Note: the PDK is modified. The flow below ran on ASAP7 with modified .lib files, in which the cells' delays, pin capacitances and power were randomly rescaled. The results are therefore not those of the original ASAP7. The other PDK files (.lef, .gds, wire RC) are unchanged.

$ cat config.mk
export PLATFORM = asap7
export DESIGN_NAME = egg_timer_ctrl
export DESIGN_NICKNAME = d
export VERILOG_FILES = /design/src/rtl/egg_timer_ctrl.sv
export SDC_FILE = /design/constraint.sdc
export NUM_CORES = 1
export LEC_CHECK = 0
export BC_NLDM_LIB_FILES = /design/modified/asap7sc7p5t_AO_RVT_FF_nldm_211120.lib /design/modified/asap7sc7p5t_INVBUF_RVT_FF_nldm_220122.lib /design/modified/asap7sc7p5t_OA_RVT_FF_nldm_211120.lib /design/modified/asap7sc7p5t_SIMPLE_RVT_FF_nldm_211120.lib /design/modified/asap7sc7p5t_SEQ_RVT_FF_nldm_220123.lib
export BUFFER_PORTS_ARGS = -buffer_cell BUFx2_ASAP7_75t_R
export CORE_ASPECT_RATIO = 2
export CORE_MARGIN = 3
export CORE_UTILIZATION = 55
export CORNER = BC
export DETAILED_ROUTE_END_ITERATION = 16
export PLACE_DENSITY = 0.89
export SLEW_MARGIN = 30
export SYNTH_ARGS = -nofsm -noshare
export SYNTH_HDL_FRONTEND = slang
export SYNTH_SLANG_ARGS = --single-unit
$ cat constraint.sdc
# times in ps, capacitances in fF
create_clock -name clk -period 330 [get_ports clk]
set_input_delay 0 -clock clk [delete_from_list [all_inputs] [get_ports clk]]
set_output_delay 0 -clock clk [all_outputs]
set_load 2 [all_outputs]
$ cat src/rtl/egg_timer_ctrl.sv
// Egg timer controller: set minutes/seconds, count down once per second,
// sound an alarm at 00:00 that clears itself after ALARM_SECS seconds.
module egg_timer_ctrl #(
    parameter int TICKS_PER_SEC = 100000000,
    parameter int MAX_MIN       = 59,
    parameter int ALARM_SECS    = 10
) (
    input  logic       clk,
    input  logic       reset,
    input  logic       btn_start,
    input  logic       btn_stop,
    input  logic       btn_min_inc,
    input  logic       btn_sec_inc,
    output logic [5:0] minutes,
    output logic [5:0] seconds,
    output logic       running,
    output logic       paused,
    output logic       alarm
);

    localparam int PW = $clog2(TICKS_PER_SEC);
    localparam logic [PW-1:0] PRE_MAX = PW'(TICKS_PER_SEC - 1);
    localparam logic [PW-1:0] PRE_ONE = PW'(1);
    localparam logic [5:0] MIN_TOP = 6'(MAX_MIN);
    localparam logic [5:0] ASEC_LAST = 6'(ALARM_SECS - 1);

    typedef enum logic [1:0] {
        S_IDLE,
        S_RUN,
        S_PAUSE,
        S_ALARM
    } state_t;

    state_t        state;
    logic [PW-1:0] prescaler;
    logic [5:0]    alarm_cnt;

    logic time_nz;
    logic last_sec;
    assign time_nz  = (minutes != 6'd0) || (seconds != 6'd0);
    assign last_sec = (minutes == 6'd0) && (seconds == 6'd1);

    always_ff @(posedge clk) begin
        if (!reset) begin
            state     <= S_IDLE;
            minutes   <= 6'd0;
            seconds   <= 6'd0;
            prescaler <= '0;
            alarm_cnt <= 6'd0;
            running   <= 1'b0;
            paused    <= 1'b0;
            alarm     <= 1'b0;
        end else begin
            unique case (state)
                S_IDLE: begin
                    if (btn_sec_inc)
                        seconds <= (seconds == 6'd59) ? 6'd0 : seconds + 6'd1;
                    if (btn_min_inc)
                        minutes <= (minutes == MIN_TOP) ? 6'd0 : minutes + 6'd1;
                    if (btn_start && !btn_stop && time_nz) begin
                        state     <= S_RUN;
                        prescaler <= '0;
                        running   <= 1'b1;
                    end
                end
                S_RUN: begin
                    if (btn_stop) begin
                        state   <= S_PAUSE;
                        running <= 1'b0;
                        paused  <= 1'b1;
                    end else if (prescaler == PRE_MAX) begin
                        prescaler <= '0;
                        if (seconds == 6'd0) begin
                            seconds <= 6'd59;
                            minutes <= minutes - 6'd1;
                        end else begin
                            seconds <= seconds - 6'd1;
                        end
                        if (last_sec) begin
                            state     <= S_ALARM;
                            alarm_cnt <= 6'd0;
                            running   <= 1'b0;
                            alarm     <= 1'b1;
                        end
                    end else begin
                        prescaler <= prescaler + PRE_ONE;
                    end
                end
                S_PAUSE: begin
                    if (btn_stop) begin
                        state     <= S_IDLE;
                        minutes   <= 6'd0;
                        seconds   <= 6'd0;
                        prescaler <= '0;
                        paused    <= 1'b0;
                    end else if (btn_start) begin
                        state   <= S_RUN;
                        paused  <= 1'b0;
                        running <= 1'b1;
                    end
                end
                S_ALARM: begin
                    // Any button acknowledges; otherwise time out on whole seconds
                    if (btn_start || btn_stop) begin
                        state     <= S_IDLE;
                        prescaler <= '0;
                        alarm_cnt <= 6'd0;
                        alarm     <= 1'b0;
                    end else if (prescaler == PRE_MAX) begin
                        prescaler <= '0;
                        if (alarm_cnt == ASEC_LAST) begin
                            state     <= S_IDLE;
                            alarm_cnt <= 6'd0;
                            alarm     <= 1'b0;
                        end else begin
                            alarm_cnt <= alarm_cnt + 6'd1;
                        end
                    end else begin
                        prescaler <= prescaler + PRE_ONE;
                    end
                end
            endcase
        end
    end

endmodule

$ cat asap7_excerpts/config.mk
# Excerpt of asap7/config.mk
# A value set with ?= is a default, which the design's own settings replace.
export DONT_USE_CELLS          = *x1p*_ASAP7* *xp*_ASAP7*
export DONT_USE_CELLS          += SDF* ICG*
export IO_PLACER_H             ?= M4
export IO_PLACER_V             ?= M5
export MIN_ROUTING_LAYER       ?= M2
export MIN_CLK_ROUTING_LAYER   ?= M4
export MAX_ROUTING_LAYER       ?= M7
$ cat asap7_excerpts/tech.lef
# Excerpt of asap7/lef/asap7_tech_1x_201209.lef
LAYER M2
  TYPE ROUTING ;
  DIRECTION HORIZONTAL ;
  WIDTH 0.018 ;
  PITCH 0.045 0.036 ;
END M2
LAYER M3
  TYPE ROUTING ;
  DIRECTION VERTICAL ;
  PITCH 0.036 ;
  WIDTH 0.018 ;
END M3
LAYER M4
  TYPE ROUTING ;
  DIRECTION HORIZONTAL ;
  PITCH 0.048 ;
  WIDTH 0.024 ;
END M4
LAYER M5
  TYPE ROUTING ;
  DIRECTION VERTICAL ;
  PITCH 0.048 ;
  WIDTH 0.024 ;
END M5
LAYER M6
  TYPE ROUTING ;
  DIRECTION HORIZONTAL ;
  PITCH 0.064 ;
  WIDTH 0.032 ;
END M6
LAYER M7
  TYPE ROUTING ;
  DIRECTION VERTICAL ;
  PITCH 0.064 ;
  WIDTH 0.032 ;
  TYPE ROUTING ;
  DIRECTION VERTICAL ;
END M7
# Excerpt of asap7/lef/asap7sc7p5t_28_R_1x_220121a.lef
SITE asap7sc7p5t
  CLASS CORE ;
  SIZE 0.054 BY 0.270 ;
END asap7sc7p5t
$ cat asap7_excerpts/setRC.tcl
# Excerpt of asap7/setRC.tcl
# Resistance in kohm and capacitance in fF, per um of wire. Final timing uses extracted values instead.
set_layer_rc -layer M2 -resistance 4.62311E-02 -capacitance 1.84542E-01
set_layer_rc -layer M3 -resistance 3.63251E-02 -capacitance 1.53955E-01
set_layer_rc -layer M4 -resistance 2.03083E-02 -capacitance 1.89434E-01
set_layer_rc -layer M5 -resistance 1.93005E-02 -capacitance 1.71593E-01
set_layer_rc -layer M6 -resistance 1.18619E-02 -capacitance 1.76146E-01
set_layer_rc -layer M7 -resistance 1.25311E-02 -capacitance 1.47030E-01
set_wire_rc -signal -resistance 3.23151E-02 -capacitance 1.73323E-01
set_wire_rc -clock -resistance 5.13971E-02 -capacitance 1.44549E-01
$ cat asap7_excerpts/modified/cells.lib
/* modified .lib: these are not the original PDK's values */
/* Excerpt of the modified library that the flow read. Cells: for some kinds of gate, the type with
   the most instances after synthesis (run 1). It also covers part of the worst setup path after
   synthesis (run 1). Delay tables are given for some arcs of that path, cut to the rows and columns
   near its slews and loads. Of an arc's conditions, only those that set its delay on the path are
   kept. Further tables are examples, with their first few index points only. All files have the
   units and conditions of the first. Everything else is left out. */
/* /design/modified/asap7sc7p5t_AO_RVT_FF_nldm_211120.lib (modified) */
library (asap7sc7p5t_AO_RVT_FF_nldm_211120) {
  delay_model : table_lookup;
  capacitive_load_unit (1,ff);
  leakage_power_unit : "1pW";
  time_unit : "1ps";
  voltage_unit : "1V";
  input_threshold_pct_fall : 50;
  input_threshold_pct_rise : 50;
  nom_voltage : 0.77;
  output_threshold_pct_fall : 50;
  output_threshold_pct_rise : 50;
  slew_lower_threshold_pct_fall : 10;
  slew_lower_threshold_pct_rise : 10;
  slew_upper_threshold_pct_fall : 90;
  slew_upper_threshold_pct_rise : 90;
  lu_table_template (delay_template_7x7_x1) {
    variable_1 : input_net_transition;
    variable_2 : total_output_net_capacitance;
  }
  cell (AO21x1_ASAP7_75t_R) {
    area : 0.08748;
    leakage_power () {
      value : 46.7486;
    }
    pin (Y) {
      direction : output;
      function : "(A1 * A2) + (B)";
      timing () {
        related_pin : "A1";
        timing_sense : positive_unate;
        timing_type : combinational;
        cell_rise (delay_template_7x7_x1) {
          index_1 ("5, 10, 20");
          index_2 ("0.72, 1.44, 2.88");
          values ( \
            "16.1202, 19.094, 24.4206", \
            "17.268, 20.2467, 25.5662", \
            "19.1684, 22.2016, 27.5777" \
          );
        }
      }
    }
    pin (A1) {
      direction : input;
      capacitance : 0.595208;
    }
    pin (A2) {
      direction : input;
      capacitance : 0.608806;
    }
    pin (B) {
      direction : input;
      capacitance : 0.609084;
    }
  }
}
/* /design/modified/asap7sc7p5t_INVBUF_RVT_FF_nldm_220122.lib (modified) */
library (asap7sc7p5t_INVBUF_RVT_FF_nldm_211120) {
  lu_table_template (delay_template_7x7_x1) {
    variable_1 : input_net_transition;
    variable_2 : total_output_net_capacitance;
  }
  cell (BUFx2_ASAP7_75t_R) {
    area : 0.0729;
    leakage_power () {
      value : 54.7965;
    }
    pin (Y) {
      direction : output;
      function : "A";
    }
    pin (A) {
      direction : input;
      capacitance : 0.807859;
    }
  }
  cell (BUFx6f_ASAP7_75t_R) {
    area : 0.1458;
    pin (Y) {
      direction : output;
      function : "A";
      timing () {
        related_pin : "A";
        timing_sense : positive_unate;
        timing_type : combinational;
        cell_fall (delay_template_7x7_x1) {
          index_1 ("5, 10, 20, 40");
          index_2 ("5.76, 11.52");
          values ( \
            "18.6102, 22.4472", \
            "20.9777, 24.843", \
            "25.3186, 29.113", \
            "31.626, 35.5964" \
          );
        }
      }
    }
    pin (A) {
      direction : input;
      capacitance : 1.86642;
    }
  }
  cell (INVx1_ASAP7_75t_R) {
    area : 0.04374;
    leakage_power () {
      value : 26.093;
    }
    pin (Y) {
      direction : output;
      function : "!A";
      timing () {
        related_pin : "A";
        timing_sense : negative_unate;
        timing_type : combinational;
        cell_rise (delay_template_7x7_x1) {
          index_1 ("5, 10, 20");
          index_2 ("0.72, 1.44, 2.88");
          values ( \
            "8.18542, 11.2978, 17.3924", \
            "10.5148, 13.9481, 20.0152", \
            "13.8113, 18.3718, 25.5581" \
          );
        }
      }
    }
    pin (A) {
      direction : input;
      capacitance : 0.943528;
    }
  }
}
/* /design/modified/asap7sc7p5t_OA_RVT_FF_nldm_211120.lib (modified) */
library (asap7sc7p5t_OA_RVT_FF_nldm_211120) {
  lu_table_template (delay_template_7x7_x1) {
    variable_1 : input_net_transition;
    variable_2 : total_output_net_capacitance;
  }
  power_lut_template (power_template_7x7_x1) {
    variable_1 : input_transition_time;
    variable_2 : total_output_net_capacitance;
  }
  cell (OA211x2_ASAP7_75t_R) {
    area : 0.11664;
    pin (Y) {
      direction : output;
      function : "(A1 * B * C) + (A2 * B * C)";
      timing () {
        related_pin : "C";
        timing_sense : positive_unate;
        timing_type : combinational;
        when : "(A1 * A2 * B)";
        cell_fall (delay_template_7x7_x1) {
          index_1 ("5, 10, 20, 40");
          index_2 ("1.44, 2.88");
          values ( \
            "39.0869, 43.2693", \
            "41.2857, 45.4872", \
            "46.0099, 50.2184", \
            "56.2262, 60.4377" \
          );
        }
      }
    }
    pin (A1) {
      direction : input;
      capacitance : 0.703516;
    }
    pin (A2) {
      direction : input;
      capacitance : 0.741545;
    }
    pin (B) {
      direction : input;
      capacitance : 0.568122;
    }
    pin (C) {
      direction : input;
      capacitance : 0.581439;
    }
  }
  cell (OA21x2_ASAP7_75t_R) {
    area : 0.10206;
    leakage_power () {
      value : 108.922;
    }
    pin (Y) {
      direction : output;
      function : "(A1 * B) + (A2 * B)";
      internal_power () {
        related_pin : "B";
        when : "(!A1 * A2)";
        rise_power (power_template_7x7_x1) {
          index_1 ("5, 10, 20");
          index_2 ("1.44, 2.88");
          values ( \
            "0.2211, 0.231332", \
            "0.215092, 0.224645", \
            "0.210249, 0.217085" \
          );
        }
      }
    }
    pin (A1) {
      direction : input;
      capacitance : 0.803864;
    }
    pin (A2) {
      direction : input;
      capacitance : 0.843037;
    }
    pin (B) {
      direction : input;
      capacitance : 0.827217;
    }
  }
}
/* /design/modified/asap7sc7p5t_SIMPLE_RVT_FF_nldm_211120.lib (modified) */
library (asap7sc7p5t_SIMPLE_RVT_FF_nldm_250407) {
  lu_table_template (delay_template_7x7) {
    variable_1 : input_net_transition;
    variable_2 : total_output_net_capacitance;
  }
  power_lut_template (power_template_7x7) {
    variable_1 : input_transition_time;
    variable_2 : total_output_net_capacitance;
  }
  cell (AND4x1_ASAP7_75t_R) {
    area : 0.10206;
    cell_leakage_power : 33.467;
    leakage_power () {
      value : 33.467;
    }
    pin (Y) {
      direction : output;
      function : "(A * B * C * D)";
    }
    pin (A) {
      direction : input;
      capacitance : 0.821987;
    }
    pin (B) {
      direction : input;
      capacitance : 0.767324;
    }
    pin (C) {
      direction : input;
      capacitance : 0.765139;
    }
    pin (D) {
      direction : input;
      capacitance : 0.78757;
    }
  }
  cell (AND4x2_ASAP7_75t_R) {
    area : 0.11664;
    pin (Y) {
      direction : output;
      function : "(A * B * C * D)";
      timing () {
        related_pin : "D";
        timing_sense : positive_unate;
        timing_type : combinational;
        cell_fall (delay_template_7x7) {
          index_1 ("10, 20, 40");
          index_2 ("5.76, 11.52");
          values ( \
            "20.0474, 26.5503", \
            "23.1458, 29.649", \
            "27.9772, 34.5327" \
          );
        }
      }
    }
    pin (A) {
      direction : input;
      capacitance : 0.82106;
    }
    pin (B) {
      direction : input;
      capacitance : 0.767053;
    }
    pin (C) {
      direction : input;
      capacitance : 0.764209;
    }
    pin (D) {
      direction : input;
      capacitance : 0.786373;
    }
  }
  cell (NAND2x1_ASAP7_75t_R) {
    area : 0.08748;
    cell_leakage_power : 56.9578;
    leakage_power () {
      value : 56.9578;
    }
    pin (Y) {
      direction : output;
      function : "(!A) + (!B)";
      timing () {
        related_pin : "A";
        timing_sense : negative_unate;
        timing_type : combinational;
        cell_rise (delay_template_7x7) {
          index_1 ("5, 10");
          index_2 ("0.72, 1.44, 2.88");
          values ( \
            "9.53858, 12.0014, 16.7886", \
            "11.5546, 14.0321, 18.852" \
          );
        }
      }
    }
    pin (A) {
      direction : input;
      capacitance : 1.15451;
    }
    pin (B) {
      direction : input;
      capacitance : 1.15619;
    }
  }
  cell (NOR2x1_ASAP7_75t_R) {
    area : 0.08748;
    cell_leakage_power : 38.5332;
    leakage_power () {
      value : 38.5332;
    }
    pin (Y) {
      direction : output;
      function : "(!A * !B)";
    }
    pin (A) {
      direction : input;
      capacitance : 1.27464;
    }
    pin (B) {
      direction : input;
      capacitance : 1.2919;
    }
  }
  cell (NOR3x2_ASAP7_75t_R) {
    area : 0.2916;
    pin (Y) {
      direction : output;
      function : "(!A * !B * !C)";
      timing () {
        related_pin : "B";
        timing_sense : negative_unate;
        timing_type : combinational;
        cell_fall (delay_template_7x7) {
          index_1 ("40, 80");
          index_2 ("2.88, 5.76");
          values ( \
            "27.5795, 34.6858", \
            "36.0086, 45.0519" \
          );
        }
      }
    }
    pin (A) {
      direction : input;
      capacitance : 3.39355;
    }
    pin (B) {
      direction : input;
      capacitance : 3.31746;
    }
    pin (C) {
      direction : input;
      capacitance : 3.0793;
    }
  }
  cell (OR3x1_ASAP7_75t_R) {
    area : 0.08748;
    cell_leakage_power : 51.6928;
    leakage_power () {
      value : 51.6928;
    }
    pin (Y) {
      direction : output;
      function : "(A) + (B) + (C)";
      timing () {
        related_pin : "A";
        timing_sense : positive_unate;
        timing_type : combinational;
        cell_rise (delay_template_7x7) {
          index_1 ("5, 10");
          index_2 ("0.72, 1.44");
          values ( \
            "9.48625, 11.4628", \
            "10.8226, 12.8016" \
          );
        }
      }
      internal_power () {
        related_pin : "C";
        rise_power (power_template_7x7) {
          index_1 ("5, 10");
          index_2 ("0.72, 1.44");
          values ( \
            "0.317517, 0.327908", \
            "0.309612, 0.317875" \
          );
        }
      }
    }
    pin (A) {
      direction : input;
      capacitance : 0.647158;
    }
    pin (B) {
      direction : input;
      capacitance : 0.607055;
    }
    pin (C) {
      direction : input;
      capacitance : 0.639805;
    }
  }
  cell (XNOR2x2_ASAP7_75t_R) {
    area : 0.16038;
    cell_leakage_power : 75.6389;
    leakage_power () {
      value : 75.6389;
    }
    pin (Y) {
      direction : output;
      function : "(A * B) + (!A * !B)";
      timing () {
        related_pin : "A";
        timing_sense : non_unate;
        timing_type : combinational;
        cell_rise (delay_template_7x7) {
          index_1 ("5, 10");
          index_2 ("1.44, 2.88, 5.76");
          values ( \
            "29.6515, 32.8939, 38.7151", \
            "31.3037, 34.5538, 40.3692" \
          );
        }
      }
    }
    pin (A) {
      direction : input;
      capacitance : 1.02813;
    }
    pin (B) {
      direction : input;
      capacitance : 0.963623;
    }
  }
}
/* /design/modified/asap7sc7p5t_SEQ_RVT_FF_nldm_220123.lib (modified) */
library (asap7sc7p5t_SEQ_RVT_FF_nldm_220123) {
  lu_table_template (delay_template_7x7) {
    variable_1 : input_net_transition;
    variable_2 : total_output_net_capacitance;
  }
  power_lut_template (passive_power_template_7x1) {
    variable_1 : input_transition_time;
  }
  cell (DFFHQNx1_ASAP7_75t_R) {
    area : 0.2916;
    leakage_power () {
      value : 129.6;
    }
    pin (QN) {
      direction : output;
      function : "IQN";
      timing () {
        related_pin : "CLK";
        timing_sense : non_unate;
        timing_type : rising_edge;
        cell_rise (delay_template_7x7) {
          index_1 ("5, 10");
          index_2 ("5.76, 11.52");
          values ( \
            "81.0897, 106.144", \
            "83.5386, 108.614" \
          );
        }
      }
    }
    pin (CLK) {
      direction : input;
      capacitance : 0.480249;
      internal_power () {
        when : "(!D * !QN)";
        fall_power (passive_power_template_7x1) {
          index_1 ("5, 10, 20");
          values ( \
            "0.737237, 0.731286, 0.72599" \
          );
        }
      }
    }
    pin (D) {
      direction : input;
      capacitance : 0.571642;
    }
    ff (IQN,IQNN) {
      clocked_on : "CLK";
      next_state : "!D";
    }
  }
}
(results with the modified .lib)
Cells and area after synthesis (run 1), for the excerpt's cell types
Cells by type: DFFHQNx1 (number 50, total area 14.580 um^2); INVx1 (number 31, total area 1.356 um^2); OR3x1 (number 30, total area 2.624 um^2); OA21x2 (number 25, total area 2.552 um^2); NAND2x1 (number 24, total area 2.100 um^2); AO21x1 (number 23, total area 2.012 um^2); AND4x1 (number 20, total area 2.041 um^2); OA211x2 (number 16, total area 1.866 um^2); NOR2x1 (number 15, total area 1.312 um^2); BUFx2 (number 9, total area 0.656 um^2); BUFx6f (number 6, total area 0.875 um^2); XNOR2x2 (number 4, total area 0.642 um^2); NOR3x2 (number 2, total area 0.583 um^2); AND4x2 (number 1, total area 0.117 um^2); types not in the excerpt (24) (number 144, total area 15.892 um^2); all cells (number 400, total area 49.208 um^2).

Slew, load and delay along the worst setup path after synthesis (run 1)
OpenSTA, ideal clock, no wires.

Kind: register to register. Launch clock arrival: 0.0 ps.

Arc by arc: DFFHQNx1 (arc CLK -> QN, transitions rise -> rise, slew at the input 0.0 ps, load 7.35 fF, cell delay 85.5 ps); NOR3x2 (arc B -> Y, transitions rise -> fall, slew at the input 79.9 ps, load 3.07 fF, cell delay 36.6 ps); AND5x1 (arc E -> Y, transitions fall -> fall, slew at the input 39.8 ps, load 1.46 fF, cell delay 28.0 ps); AND4x2 (arc D -> Y, transitions fall -> fall, slew at the input 10.3 ps, load 8.96 fF, cell delay 23.7 ps); OA211x2 (arc A2 -> Y, transitions fall -> fall, slew at the input 23.2 ps, load 1.86 fF, cell delay 40.8 ps); BUFx6f (arc A -> Y, transitions fall -> fall, slew at the input 17.8 ps, load 9.89 fF, cell delay 27.1 ps); OA211x2 (arc C -> Y, transitions fall -> fall, slew at the input 16.8 ps, load 0.80 fF, cell delay 42.7 ps); OA21x2 (arc A1 -> Y, transitions fall -> fall, slew at the input 15.4 ps, load 0.57 fF, cell delay 25.6 ps).

Data arrival time: 310.0 ps. Data required time: 314.3 ps. Slack: 4.3 ps.

(results with the modified .lib)
==> summary.md, run 1 <==
| Metric | Value |
|---|---|
| Internal power | about 0.65 mW |
| Seq pwr share | 27.1% |
| Synth Net Count | between 400 and 500 |
| Worst Tran Pin Value | roughly 87 ps |
| Smallest setup slack after layout | 10.9 ps |
| Asr flop ratio synth | 0% |
| Post-layout instance area | 57.1 um^2 |
| Longest Clk Path Bufs | 2 |
| CORE AREA | ~86 um^2 |
| Skew final | 4.38 ps |
| Status | complete, no violations |
| Area of the multi-input gates | ~31 um^2 |
| Crit share post-route | 96.7% |
| CP Capture Type | flop |
| First-pass GRT wire length | 1720 um |
| Combinational family with the most area after synthesis | simple AND/OR/NAND/NOR gates |
| Net Sw Frac | 42.6% |
| Comb pwr share | 59.4% |
| CTS root buffer | BUFx4 |
| Antenna cells | 0 |
| Post-DR wirelength/cell | 1.96 um |
| Syn Area/Cell | 0.123 um^2 |
| Die Ht | 19.4 um |
| Max_cap viols | 0 |
| Max H-tree Level | 2 |
| Setup CP Type | flop to flop |
| Hold slack final | 1.25 ps |
| Finished Layout Cells | 552 |
| Row cnt | 48 |
| Clock share of power | 13.5% |
| WL M4 | 57 um |
| Slew Viols, Final | 0 |
| Setup violators final | 0 |
| Layout cell share with drive strength beyond 1 | a little under two fifths |
| P per Cell Area | 19,700 nW/um^2 |
| Area share of xor/xnor cells in the synthesized design | 2.61% |
| DR iter-0 viols | 131 |
| RSZ-0062 raised after global routing | no |
| Yosys reg bits | 50 |
| DR vias | 3,945 |
| Tmin final | 319 ps |
| DIE WIDTH | 12.7 um |
| Post-synthesis sequential area ratio | 29.6% |
| Synth top area cells | DFFHQNx1, OR3x1, OA21x2 |
| Wl on M2 | 346 um |
| Port-buffer cells | 20 |
| Clock latency on the worst-skew pair | approximately 65 ps |
| M3 Wirelength | 646 um |
| Post-synth top area share | 29.6% |
| Fmax | roughly 3100 MHz |
| Max transition margin | 72.9% |
| Clock-pin slew on the worst setup and hold paths | 28 ps |
| GRT Resource Usage Total | about 5.2% |
| Routability cong. | 0.580 |
| Worst slack at placement | -2.86 ps |
| Top sig layer | M5 |
| Antenna viol nets, final | 0 |
| Switch Pwr | roughly 0.48 mW |
| Post-synthesis simple-gate area fraction | 32.6% |
| Total Wirelength | ~1100 um |
| Area share of fa/ha/maj cells after synthesis | 0% |
| Initial Util | 57.2% |
| Yosys Warn Count | 1 |
| VDD IR-drop max | 3.93 mV |
| Placed Cells | 535 |
| Fin. Hold Viols | 0 |
| Worst Path Required | approximately 380 ps |
| Top_reg_cell synth | DFFHQNx1 |
| Syn Std Cell Area | 49.2 um^2 |
| Hold Path Class | input port to flop |
| Final net count | 461 |
| CP arrival | roughly 370 ps |
| CTS sink count | 50 |
| Die footprint | 246 um^2 |
| Largest net degree at the start of global routing | 25 |
| Leak | around 27 nW |
| DR DRC count | 0 |
| Reg area | 14.6 um^2 |
| Num ports | 21 |
| Vias per cell | 7.15 |
| Grt total ovfl | 0 |
| Fill cells | 445 |
| CP max FO | 14 |
| Placed inst area | 55.3 um^2 |
| CTS tree | done |
| Compound-Gate Fraction of Synth Area | between 20 and 30% |
| TritonCTS Buffers | 5 |
| Vias in the first global route | roughly 3,800 |
| Setup crit start kind | flop |
| TritonRoute pass-1 iters | 4 |
| Synth area leader | DFFHQNx1 |
| HPWL after detailed placement | 845 um |
| Netlist cell types | 38 |
| Post-Syn Instances | 400 |
| Area Growth Syn to Fin | 16.1% |
[logic make-up (layout without fill, tap and decap cells)]
logic type / Yosys count / after routing
simple gates: 166 / 166
compound gates: 118 / 119
buf+inv: 58 / 113
flops: 50 / 50
xor+xnor: 8 / 8
[sequential cells by signal (all words and copies together) (netlist names)]
register / cells
alarm: 1
alarm_cnt: 6
minutes: 6
paused: 1
prescaler: 27
running: 1
seconds: 6
state: 2
[synthesized netlist by cell type, types with 2 or more instances]
library cell,number
AOI21x1,21
AO32x1,7
AOI22x1,2
BUFx6f,6
NAND2x1,24
NOR2x1,15
OA21x2,25
NOR3x2,2
OA31x2,2
AOI211x1,3
AND4x1,20
XNOR2x2,4
OR5x1,3
AO22x1,5
INVx2,2
BUFx3,8
BUFx2,9
OAI21x1,10
OAI22x1,2
INVx3,2
DFFHQNx1,50
OR4x1,13
AND3x1,20
OR2x2,10
AND5x1,5
INVx1,31
OR3x1,30
XOR2x2,4
AND2x2,19
AO21x1,23
OA211x2,16
[layer usage]
layer	global-route usage, %	vias to the layer above
M1	-	1567
M2	8.83	2120
M3	13.3	219
M4	0.910	39
M5	1.59	0
M6	0	0
M7	0	-
[worst paths after layout]
check,from,to,slack (ps),depth (start not counted)
max,prescaler[22],seconds[1],11,6
min,btn_min_inc,minutes[1],1,6
max reg2reg,prescaler[22],seconds[1],11,6
min reg2reg,prescaler[6],prescaler[6],69,2
[worst max-delay path: stages, from the launching register on]
cell and delay (ps):
DFFHQNx1 83, NOR3x2 28, AND5x1 33, AND4x2 45, OA211x2 61, AO21x1 23, OA211x2 28
[layout by cell type, fill, tap and decap left out, types with 19 or more instances in the layout]
| cell type | instances |
|---|---|
| BUFx2 | 26 |
| BUFx3 | 38 |
| AND3x1 | 20 |
| DFFHQNx1 | 50 |
| NAND2x1 | 24 |
| OA21x2 | 25 |
| AO21x1 | 23 |
| OR3x1 | 30 |
| AND2x2 | 19 |
| AND4x1 | 20 |
| INVx1 | 31 |
| AOI21x1 | 21 |
[final cells by class]
class | instances | area share, %
clock buffer | 8 | 1.86
inverter | 35 | 2.83
multi-input combinational | 293 | 54.1
sequential | 50 | 25.5
tap | 96 | 4.90
timing repair buffer | 70 | 10.8
[stage by stage]
stage | power [mW] | util [%] | setup TNS [ps]
2_1_floorplan | 0.854 | - | 0
4_1_cts | 1.11 | 66.0 | 0
6_report | 1.13 | 66.3 | 0
5_1_grt | 1.16 | 66.3 | 0
3_3_place_gp | 0.955 | 64.3 | 0
3_5_place_dp | 0.963 | 64.3 | -2.86
[power groups by stage]
stage                     logic [mW]  clock network (mW)  registers, mW
after global placement         0.641                   0          0.314
after floorplan                0.535                   0          0.318
after detailed placement       0.648                   0          0.315
final                          0.669               0.152          0.305
after CTS                      0.652               0.153          0.305
after global routing           0.692               0.160          0.306
[what timing repair did]
item                                    CTS  global route
hold buffers                              6             0
hold endpoints to repair                 16             0
gates resized for setup                   0             0
endpoints found under the setup margin    0             2
setup buffers                             0             2
(Power assumes the default switching activity.)
==> run 2: changes to the inputs <==
- PLACE_DENSITY: 0.89 -> 0.78
(results with the modified .lib)
==> run 2 against run 1 <==
Against the previous run:
- non-clock buffer count is 2 higher
- count of clock-buffer cells in the layout is the same
- wire length is 1.5% lower
- clock power down 18%
- first-iteration DRC count fell by 21%
- core utilization shrank 0.34 points
- largest power group unchanged
==> summary.md, run 2 (same netlist as run 1, synthesis figures left out) <==
| Metric | Value |
|---|---|
| Status | complete, no violations |
| Vias per cell | ~7.0 |
| Buffer and inverter count on the worst path | 2 |
| Vias in the first global route | 3,755 |
| DR iter-0 viols | 104 |
| Hold EP | seconds[2] |
| Die footprint | 246 um^2 |
| Post-DR wirelength/cell | between 1.5 and 2 um |
| R2r setup slk | 6 ps |
| Slew Viols, Final | 0 |
| Antenna viol nets, final | 0 |
| WL M4 | 48 um |
| Clock latency on the worst-skew pair | 66 ps |
| HP Start | btn_sec_inc |
| Setup crit start kind | flop |
| Critical Path, Cell by Cell | BUFx3 > INVx2 > AND5x1 > OA211x2 > OA21x2 > OA21x2 > OA21x2 |
| Worst Tran Pin Value | 108 ps |
| Setup violators final | 0 |
| Fmax | 3090 MHz |
| HPWL after detailed placement | 846 um |
| Clock-pin slew on the worst setup and hold paths | approximately 29 ps |
| R2r startpoint | seconds[0] |
| Skew final | 4.26 ps |
| Worst Path Required | 383 ps |
| Seq pwr share | around 28% |
| Switch Pwr | 0.472 mW |
| Top sig layer | M5 |
| First-pass GRT wire length | 1710 um |
| Layout cell share with drive strength beyond 1 | a little under two fifths |
| Wl on M2 | 350 um |
| Leak | 27.2 nW |
| VDD IR-drop max | between 4 and 5 mV |
| Leading cell type in the layout, fill and taps excluded | DFFHQNx1 |
| Setup CP Type | flop to flop |
| Setup bufs post-CTS | 0 |
| Hold Path Class | input port to flop |
| Longest Clk Path Bufs | 2 |
| Internal power | 0.611 mW |
| Comb pwr share | about three fifths |
| Post-CTS Resized | 0 |
| Crit share post-route | 98.1% |
| Max transition margin | 66.3% |
| DIE WIDTH | around 13 um |
| Fill cells | 479 |
| Top Family by Delay on Critical Path | compound AO/OA/AOI/OAI gates |
| P per Cell Area | between 15,000 and 20,000 nW/um^2 |
| TNS Setup | 0 ps |
| CTS root buffer | BUFx4 |
| CP Capture Type | flop |
| CP max FO | 10 |
| Port-buffer cells | 20 |
| Worst slack at placement | around 3.2 ps |
| GRT Resource Usage Total | under 10% |
| M3 Wirelength | 641 um |
| Die Ht | 19.4 um |
| Flip-flop count of the largest register after layout | 27 |
| CP max-delay cell | DFFHQNx1 |
| TritonRoute pass-1 iters | 4 |
| DR DRC count | 0 |
| Clock share of power | around 12% |
| RSZ-0062 raised after global routing | no |
| R2r endpoint | alarm |
| DR vias | 3,855 |
| Initial Util | 57.2% |
| CORE AREA | 86.1 um^2 |
| CP arrival | 377 ps |
| Antenna cells | 0 |
| Num ports | 21 |
| CP max stage delay | 83 ps |
| TritonCTS Buffers | 5 |
| Routability cong. | around 0.58 |
| Largest register by flop count | prescaler |
| Fin. Hold Viols | 0 |
| Worst Hold Depth | 5 |
| CP dominant cell by count | OA21x2 |
| Number of buffers inserted by hold repair at cts | 7 |
| Total Wirelength | 1070 um |
| CP Launch Point | seconds[0] |
| CTS sink count | 50 |
| CTS tree | done |
| Final net count | 462 |
| Grt total ovfl | 0 |
| Row cnt | 48 |
| Max H-tree Level | 2 |
| Smallest setup slack after layout | 6.33 ps |
| Tmin final | 324 ps |
| Worst R2R Path Depth | 7 |
| Net Sw Frac | 43.6% |
| Area Growth Syn to Fin | 15.5% |
| Largest net degree at the start of global routing | 37 |
| Max_cap viols | 0 |
| Most frequent cells in the layout | DFFHQNx1, BUFx3, INVx1 |
==> run 2: worst max-delay path by stage <==
stage	endpoint	slack, ps	cells after the start
global placement	minutes[3]	8	6
finish	alarm	6	7
floorplan	minutes[3]	4	7
CTS	alarm	9	7
detailed placement	minutes[3]	3	6
global route	alarm	1	7
==> run 2: power by group through the flow <==
stage | clock network, mW | logic [mW] | registers, mW
final | 0.124 | 0.652 | 0.307
after global routing | 0.128 | 0.676 | 0.308
after CTS | 0.124 | 0.651 | 0.306
after detailed placement | 0 | 0.647 | 0.316
after global placement | 0 | 0.643 | 0.316
after floorplan | 0 | 0.535 | 0.318
==> run 2: area by class of cell <==
type | instances | area [um^2] | area share (%)
multi-input combinational | 292 | 30.8 | 54.2
sequential | 50 | 14.6 | 25.7
timing repair buffer | 72 | 6.25 | 11.0
tap | 96 | 2.80 | 4.93
inverter | 35 | 1.62 | 2.85
clock buffer | 8 | 0.787 | 1.39
==> run 2: through the flow <==
stage | std cells | hold WS (ps) | power (mW) | area [um^2] | util (%)
finish | 553 | 2.46 | 1.08 | 56.8 | 66.0
detailed placement | 538 | 45.3 | 0.963 | 55.5 | 64.5
global route | 553 | 2.38 | 1.11 | 56.8 | 66.0
CTS | 553 | 1.35 | 1.08 | 56.8 | 66.0
floorplan | 400 | 15.4 | 0.854 | 49.2 | -
global placement | 538 | 45.5 | 0.958 | 55.5 | 64.5
==> run 2: worst min-delay path, stage by stage <==
cell,delay (ps)
BUFx2,14
BUFx2,18
OR2x2,14
NAND2x1,10
OA211x2,33
==> run 2: metal layers <==
metal | global-route usage [%] | vias to the layer above
M5 | 1.44 | 0
M6 | 0 | 0
M1 | - | 1566
M7 | 0 | -
M4 | 0.894 | 23
M2 | 8.89 | 2102
M3 | 13.4 | 164
==> run 3: changes to the inputs <==
- PLACE_DENSITY: 0.78 -> 0.9
(results with the modified .lib)
==> run 3 against run 2 <==
Against the previous run:
- flip-flop and latch count stayed put
- fmax is 0.26% higher
- largest power group unchanged
- setup slack better by 0.83 ps
- first-iteration DRC count is 26% lower
- count of clock-buffer cells in the layout stayed put
- critical path depth stayed put
- global-route usage is 0.15 points lower
- power is 0.56% higher
- register-to-register slack hardly changed
- highest routed layer unchanged
- worst hold slack better by 2.1 ps
- combinational power is 2% higher
- critical endpoint is now state[0]
- design area hardly changed
==> summary.md, run 3 (same netlist as run 1, synthesis figures left out) <==
| Metric | Value |
|---|---|
| Status | complete, no violations |
| CP max stage delay | 72 ps |
| P per Cell Area | 19,200 nW/um^2 |
| Layout cell share with drive strength beyond 1 | 37.9% |
| Flip-flop count of the largest register after layout | 27 |
| CORE AREA | 86.1 um^2 |
| Worst Tran Pin Value | 100 ps |
| TritonCTS Buffers | 5 |
| CTS sink count | 50 |
| Smallest setup slack after layout | 7.16 ps |
| CTS root buffer | BUFx4 |
| Skew final | 4.80 ps |
| GRT Resource Usage Total | 5.05% |
| Post-DR wirelength/cell | 1.92 um |
| Crit share post-route | between 90 and 100% |
| Max H-tree Level | 2 |
| Longest Clk Path Bufs | 2 |
| Placed inst area | approximately 55 um^2 |
| Largest register by flop count | prescaler |
| First-pass GRT wire length | 1680 um |
| CP max FO | 12 |
| Max_cap viols | 0 |
| Top Family by Delay on Critical Path | simple AND/OR/NAND/NOR gates |
| Max transition margin | slightly below 70% |
| Final net count | between 400 and 500 |
| Antenna cells | 0 |
| DR vias | 4,016 |
| Post-layout instance area | between 50 and 60 um^2 |
| Worst Path Required | 381 ps |
| DIE WIDTH | between 10 and 15 um |
| Routability cong. | 0.593 |
| Row cnt | 48 |
| Clock-pin slew on the worst setup and hold paths | 27 ps |
| Clock latency on the worst-skew pair | 65 ps |
| Vias per cell | 7.28 |
| Setup CP Type | flop to flop |
| Hold Path Class | input port to flop |
| Vias in the first global route | 3,809 |
| Initial Util | between 50% and 60% |
| Setup crit start kind | flop |
| Leak | 27.0 nW |
| CP Capture Type | flop |
| Buffer and inverter count on the worst path | 1 |
| Worst slack at placement | -2.44 ps |
| Num ports | 21 |
| Slew Viols, Final | 0 |
| Most frequent cells in the layout | DFFHQNx1, BUFx3, INVx1 |
| DR iter-0 viols | 77 |
| Largest net degree at the start of global routing | 21 |
| CP max-delay cell | DFFHQNx1 |
| Die Ht | 19.4 um |
| Total Wirelength | 1060 um |
| Setup violators final | 0 |
| Die footprint | between 200 and 250 um^2 |
| Tmin final | 323 ps |
| Antenna viol nets, final | 0 |
| Fmax | 3100 MHz |
| Fin. Hold Viols | 0 |
| Port-buffer cells | 20 |
| Hold slack final | 4.53 ps |
| Grt total ovfl | 0 |
| VDD IR-drop max | around 4.8 mV |
| Leading cell type in the layout, fill and taps excluded | DFFHQNx1 |
| CTS tree | done |
| HPWL after detailed placement | 827 um |
| RSZ-0062 raised after global routing | no |
| DR DRC count | 0 |
| Area Growth Syn to Fin | 15.4% |
| CP arrival | about 370 ps |
| Critical Path, Cell by Cell | OR5x2 > NOR3x2 > AND4x2 > BUFx3 > AO21x1 > AND4x1 > OA31x2 |
| TritonRoute pass-1 iters | 4 |
==> run 3: changes by cell type in the layout (fill, tap and decap cells not counted) <==
cell / change
DFFHQNx1: -2
OA211x2: +1
BUFx3: -2
DFFHQNx2: +2
==> run 3: what timing repair did <==
action,in CTS,in global routing
hold buffers,7,0
setup buffers,0,1
hold endpoints to repair,17,0
gates resized for setup,0,2
setup endpoints to repair,0,2
==> run 3: stage by stage <==
stage / utilization [%] / cells / total power [mW] / TNS [ps]
after CTS: 65.7 / 550 / 1.08 / 0
after floorplan: - / 400 / 0.854 / 0
after global placement: 64.2 / 535 / 0.956 / -0.190
after global routing: 66.0 / 552 / 1.12 / 0
after detailed placement: 64.2 / 535 / 0.961 / -2.44
final: 66.0 / 552 / 1.09 / 0
==> run 3: final timing paths <==
check / from / end / slack, ps / cells past startpoint
setup / recovery: prescaler[3] / state[0] / 7 / 7
hold reg to reg: prescaler[6] / prescaler[6] / 72 / 2
hold / removal: btn_sec_inc / seconds[2] / 5 / 5
setup reg to reg: prescaler[3] / state[0] / 7 / 7
==> run 3: layer usage <==
metal  wire [um]  GRT usage [%]  vias up
M7             0              0        -
M6             0              0        0
M5            26           1.39        0
M4            54          0.926       32
M3           641           13.0      220
M2           339           8.61     2197
M1             -              -     1567
==> run 3: tightest hold or removal path: stages <==
cell     delay, ps
BUFx2           14
BUFx2           18
OR2x2           14
NAND2x1         10
OA211x2         33
==> run 3: area by class of cell <==
cell class                      instances  area (um^2)
Clock buffer                            8        0.787
Fill cell                             433         29.3
Inverter                               35         1.62
Multi-Input combinational cell        293         30.9
Sequential cell                        50         14.6
Tap cell                               96         2.80
Timing Repair Buffer                   70         6.08
==> run 3: power by group <==
| part | internal [mW] | switching [mW] |
|---|---|---|
| sequential | 0.280 | 0.0255 |
| clock | 0.0494 | 0.0721 |
| combinational | 0.286 | 0.375 |
| total | 0.616 | 0.473 |
